[src/rtl/key_command_decoder.sv]
`default_nettype none
// ============================================================================
//  Module      : key_command_decoder
//  Description : Debounced key levels -> single command tokens on a
//                valid/ready handshake, with optional direction auto-repeat.
//  Revision    : 1.0 - initial release
// ============================================================================
module key_command_decoder #(
    parameter int ACTIVE_LOW   = 1,
    parameter int REPEAT_DELAY = 25_000_000,
    parameter int REPEAT_RATE  = 5_000_000
) (
    input  logic       clk,
    input  logic       rst,
    input  logic [5:0] keyin,
    output logic       cmd_valid,
    output logic [2:0] cmd,
    input  logic       cmd_ready,
    output logic       busy
);

    localparam int c_MAX_CNT = (REPEAT_DELAY > REPEAT_RATE) ? REPEAT_DELAY : REPEAT_RATE;
    localparam int c_CNT_W   = (c_MAX_CNT < 1) ? 1 : $clog2(c_MAX_CNT + 1);
    localparam bit c_REPEAT_EN = (REPEAT_DELAY > 0);
    localparam logic [c_CNT_W-1:0] c_DELAY_M1 = c_CNT_W'(REPEAT_DELAY - 1);
    localparam logic [c_CNT_W-1:0] c_RATE_M1  = c_CNT_W'(REPEAT_RATE - 1);
    localparam logic [c_CNT_W-1:0] c_CNT_SAT  = '1;
    // Synchroniser resets to the raw "pressed" level so held keys look already down.
    localparam logic [5:0] c_SYNC_RST = (ACTIVE_LOW != 0) ? 6'b000000 : 6'b111111;

    typedef enum logic [1:0] {
        S_IDLE = 2'd0,
        S_PEND = 2'd1,
        S_HOLD = 2'd2
    } state_t;

    state_t               r_state_q, w_state_d;
    logic [5:0]           r_sync1_q, r_sync2_q, r_prev_q, r_edge_q;
    logic [5:0]           w_edge_d, w_key_s;
    logic [2:0]           r_cmd_q, w_cmd_d, w_pick;
    logic                 r_cmd_valid_q, w_cmd_valid_d;
    logic                 r_busy_q, w_busy_d;
    logic                 r_first_q, w_first_d;
    logic [c_CNT_W-1:0]   r_rep_cnt_q, w_rep_cnt_d, w_target;

    always_comb begin
        w_key_s  = (ACTIVE_LOW != 0) ? ~r_sync2_q : r_sync2_q;
        // Edges seen outside IDLE are dropped rather than queued.
        w_edge_d = (r_state_q == S_IDLE) ? (w_key_s & ~r_prev_q) : 6'b000000;
        w_pick   = 3'd0;
        for (int i = 5; i >= 0; i--) begin
            if (r_edge_q[i]) begin
                w_pick = 3'(i);
            end
        end
        w_target = r_first_q ? c_DELAY_M1 : c_RATE_M1;
    end

    always_comb begin
        w_state_d     = r_state_q;
        w_cmd_d       = r_cmd_q;
        w_cmd_valid_d = r_cmd_valid_q;
        w_first_d     = r_first_q;
        w_rep_cnt_d   = r_rep_cnt_q;
        unique case (r_state_q)
            S_IDLE: begin
                if (|r_edge_q) begin
                    w_cmd_d       = w_pick;
                    w_cmd_valid_d = 1'b1;
                    w_first_d     = 1'b1;
                    w_state_d     = S_PEND;
                end
            end
            S_PEND: begin
                if (cmd_ready) begin
                    w_cmd_valid_d = 1'b0;
                    w_rep_cnt_d   = '0;
                    w_state_d     = S_HOLD;
                end
            end
            S_HOLD: begin
                if (!w_key_s[r_cmd_q]) begin
                    w_state_d = S_IDLE;
                end else if (c_REPEAT_EN && (r_cmd_q <= 3'd3)) begin
                    if (r_rep_cnt_q == w_target) begin
                        w_cmd_valid_d = 1'b1;
                        w_first_d     = 1'b0;
                        w_state_d     = S_PEND;
                    end else if (r_rep_cnt_q != c_CNT_SAT) begin
                        w_rep_cnt_d = r_rep_cnt_q + 1'b1;
                    end
                end
            end
            default: begin
                w_state_d = S_IDLE;
            end
        endcase
        w_busy_d = (w_state_d != S_IDLE);
    end

    always_ff @(posedge clk) begin
        if (rst) begin
            r_sync1_q     <= c_SYNC_RST;
            r_sync2_q     <= c_SYNC_RST;
            r_prev_q      <= 6'b111111;
            r_edge_q      <= 6'b000000;
            r_state_q     <= S_IDLE;
            r_cmd_q       <= 3'd0;
            r_cmd_valid_q <= 1'b0;
            r_busy_q      <= 1'b0;
            r_first_q     <= 1'b0;
            r_rep_cnt_q   <= '0;
        end else begin
            r_sync1_q     <= keyin;
            r_sync2_q     <= r_sync1_q;
            r_prev_q      <= w_key_s;
            r_edge_q      <= w_edge_d;
            r_state_q     <= w_state_d;
            r_cmd_q       <= w_cmd_d;
            r_cmd_valid_q <= w_cmd_valid_d;
            r_busy_q      <= w_busy_d;
            r_first_q     <= w_first_d;
            r_rep_cnt_q   <= w_rep_cnt_d;
        end
    end

    assign cmd_valid = r_cmd_valid_q;
    assign cmd       = r_cmd_q;
    assign busy      = r_busy_q;

endmodule
`default_nettype wire
[config.mk]
export PLATFORM = ihp-sg13g2
export DESIGN_NAME = key_command_decoder
export DESIGN_NICKNAME = d
export VERILOG_FILES = /design/src/rtl/key_command_decoder.sv
export SDC_FILE = /design/constraint.sdc
export NUM_CORES = 1
export LEC_CHECK = 0
export ABC_CLOCK_PERIOD_IN_PS = 1700
export BUFFER_PORTS_ARGS = -buffer_cell sg13g2_buf_2
export CELL_PAD_IN_SITES_DETAIL_PLACEMENT = 2
export CELL_PAD_IN_SITES_GLOBAL_PLACEMENT = 2
export CORE_UTILIZATION = 42
export CTS_CLUSTER_SIZE = 8
export DETAILED_ROUTE_END_ITERATION = 6
export GPL_TIMING_DRIVEN = 0
export HOLD_SLACK_MARGIN = 0.06
export PLACE_DENSITY_LB_ADDON = 0.12
export REMOVE_ABC_BUFFERS = 1
export SETUP_SLACK_MARGIN = 0.1
export SYNTH_ARGS = -nofsm -noshare
export SYNTH_HDL_FRONTEND = slang
export SYNTH_SLANG_ARGS = --single-unit
export TNS_END_PERCENT = 1
[constraint.sdc]
create_clock -name clk -period 1.7 [get_ports clk]
set_clock_uncertainty 0.15 [all_clocks]
set_input_delay 0.34 -clock clk [delete_from_list [all_inputs] [get_ports clk]]
set_output_delay 0.34 -clock clk [all_outputs]
set_load 0.03 [all_outputs]
==> out/metrics.yaml <==
status:
  outcome: "finished, violations left"
  violations: "fanout limit, setup timing"
synth:
  synth_cell_types: 31
  ys_seq_area_frac: 0.542
  ys.warnings.count: 1
  synth.avg_cell_area_um2: 17.2
  yosysTopAreaCell: "dfrbpq_1"
  syn_inst: 299
  netlist_area_mm2: 0.00516
  yosys_register_bits: 57
  synth_top_area_share: 0.542
  yosys_most_used_dff: "dfrbpq_1"
  synth_area_leaders: "dfrbpq_1, a21o_1, nand2_1"
die:
  fp.dieH_um: 146
  io_pins: 14
  core-area_mm2: 0.0117
  tapCellCount: 0
  start_util: 0.441
  placementRows: 28
  dieWidth_um: 146
  die_area_mm2: 0.0213
global_routing:
  grt_use_total: 0.0855
  antenna_found_initial: 0
  grt_start_max_net_pins: 17
  first_global_vias: 2754
  grt_pass1_wl_um: 19700
  grt-ovfl-total: 0
cts:
  cts_made_buffers: 17
  cts_buffer_depth: 2
  clock_latency_ns: 0.34
  htree_levels: 4
  path_clk_slew_ns: 0.03
  cts.sinks: 57
  cts_tree: "done"
  cts-root-buf: "buf_4"
routing:
  avgViaCountPerCell: 6.36
  drt_first_pass_iters: 5
  post_drt_wl_per_cell_um: 34.3
  drc: 0
  routed-via-count: 2785
  ant_nets: 0
  drt_wl_total_um: 15000
  drtIter0Drc: 198
finish:
  fin_nets: 442
  drive_gt1_frac: 0.185
  multiInputGateArea_mm2: 0.00222
  antennaDiodeCount: 0
  n_fill_cell: 704
  final_core_util: 0.573
  final_common_cell: "tiehi"
  syn_to_final_growth_pct: 29.9
  regArea_mm2: 0.00282
  fin_area_mm2: 0.00670
  final_cells: 438
  final_cell_mix: "tiehi, dfrbpq_1, buf_1"
timing:
  setup_viol: 8
  layout_setup_ws_ns: -0.0932
  setup_tns_ns: -0.282
  tightestPinTransition_ns: 0.269
  worst_hold_slack_ns: 0.0922
  slew_headroom: 0.893
  rsz0062_at_grt: "yes"
  finalHoldViolCount: 0
  drv_fanout: 1
  timing.final.crit_period_ns: 1.79
  slew_viol_final: 0
  clock.fmax_mhz: 558
  fin_crit_sh: 1.05
worst_setup_path:
  crit_slowest_cell: "dfrbpq_1"
  crit_top_cell: "buf_1"
  regToRegSetupSlack_ns: -0.09
  cp_max_fo: 4
  startpoint_type: "flip-flop"
  endpoint_kind: "flip-flop"
  cp.arrival_ns: 1.84
  criticalPathCategory: "flip-flop to flip-flop"
  cp.required_ns: 1.75
  crit_buf_inv: 7
  critical-path-max-stage-delay_ns: 0.23
  crit_family: "simple AND/OR/NAND/NOR gates"
  crit_chain: "and4_1 > nand4_1 > nor2_2 > buf_1 > buf_1 > buf_1 > buf_1 > buf_1 > buf_1 > buf_1 > nand4_1 > o21ai_1"
power:
  peakVddDrop_mv: 7.17
  power.leakage_nw: 343
  p_total_mw: 3.21
  p_per_area_mw_per_mm2: 479
place:
  numPortBuffers: 13
  pre_cts_ws_ns: -0.480
  postPlaceCellArea_mm2: 0.00563
  gp_congestion: 0.455
  dp_hpwl_um: 7800
  dpl.cell_count: 370
worst_hold_path:
  hold_class: "input port to flip-flop"
flow_run:
  cap_violations: 0
-- flip-flops by register name (all words and copies together) (netlist names), 2 cells and up --
register	cells
cmd	3
r_edge_q	6
r_prev_q	6
r_rep_cnt_q	25
r_state_q	2
r_sync1_q	6
r_sync2_q	6
-- layout make-up --
| type | count | area share |
|---|---|---|
| Clock inverter | 7 | 0.00569 |
| Timing Repair Buffer | 71 | 0.111 |
| Inverter | 13 | 0.0106 |
| Multi-Input combinational cell | 216 | 0.331 |
| Sequential cell | 57 | 0.421 |
| Tie cell | 57 | 0.0618 |
| Clock buffer | 17 | 0.0585 |
-- worst paths after layout --
check,end,from,depth (start not counted)
worst max-delay path,r_rep_cnt_q[17]$_SDFFE_PP0P_,r_rep_cnt_q[10]$_SDFFE_PP0P_,12
worst min-delay path,r_state_q[0]$_SDFF_PP0_,cmd_ready,4
worst min register to register,r_edge_q[5]$_SDFF_PP0_,r_prev_q[5]$_SDFF_PP1_,1
worst max register to register,r_rep_cnt_q[17]$_SDFFE_PP0P_,r_rep_cnt_q[10]$_SDFFE_PP0P_,12
-- synth_stat cells, types with 2 or more instances --
library cell,number
nor2_1,12
nor4_2,2
nor3_1,16
a21oi_1,20
and4_1,5
buf_8,3
inv_1,13
and3_1,5
a22oi_1,2
nand2_1,33
or3_1,4
buf_4,2
o21ai_1,21
a21o_1,20
dfrbpq_1,57
buf_1,5
buf_2,2
and2_1,14
nand4_1,14
a221oi_1,2
nor2b_1,18
or2_1,4
nor4_1,3
nand2b_1,6
nand3_1,10
-- cells by family after synthesis --
family / after synthesis / synth area share
AND/OR/NAND/NOR: 149 / 0.271
multiplexers: 2 / 0.0109
buffers and inverters: 25 / 0.0436
other: 1 / 0.00141
flip-flops: 57 / 0.542
AO/OA/AOI/OAI: 65 / 0.131
-- tightest hold or removal path: stages --
cell	delay, ns
buf_2	0.06
nand2_1	0.04
nand2b_1	0.04
a21oi_1	0.05
-- repair_timing --
item,4_1_cts,5_1_grt
hold buffers,7,0
pin swaps,13,13
resized for setup,41,20
endpoints found under the setup margin,28,29
setup buffers,32,5
endpoints found under the hold margin,7,0
-- per-layer routing --
layer / share of wire / routed length [µm] / track usage / up-vias
Metal2: 0.56 / 8360 / 0.236 / 1328
Metal1: - / - / - / 1311
Metal5: 0.00047 / 7 / 0 / -
Metal3: 0.36 / 5400 / 0.117 / 142
Metal4: 0.085 / 1280 / 0.00325 / 4
-- power breakdown --
group	total, mW	internal, mW	switching, mW
sequential	1.85	1.84	0.0142
clock	1.18	0.721	0.457
combinational	0.177	0.0688	0.108
No activity file was read; power rests on OpenSTA's default activity.
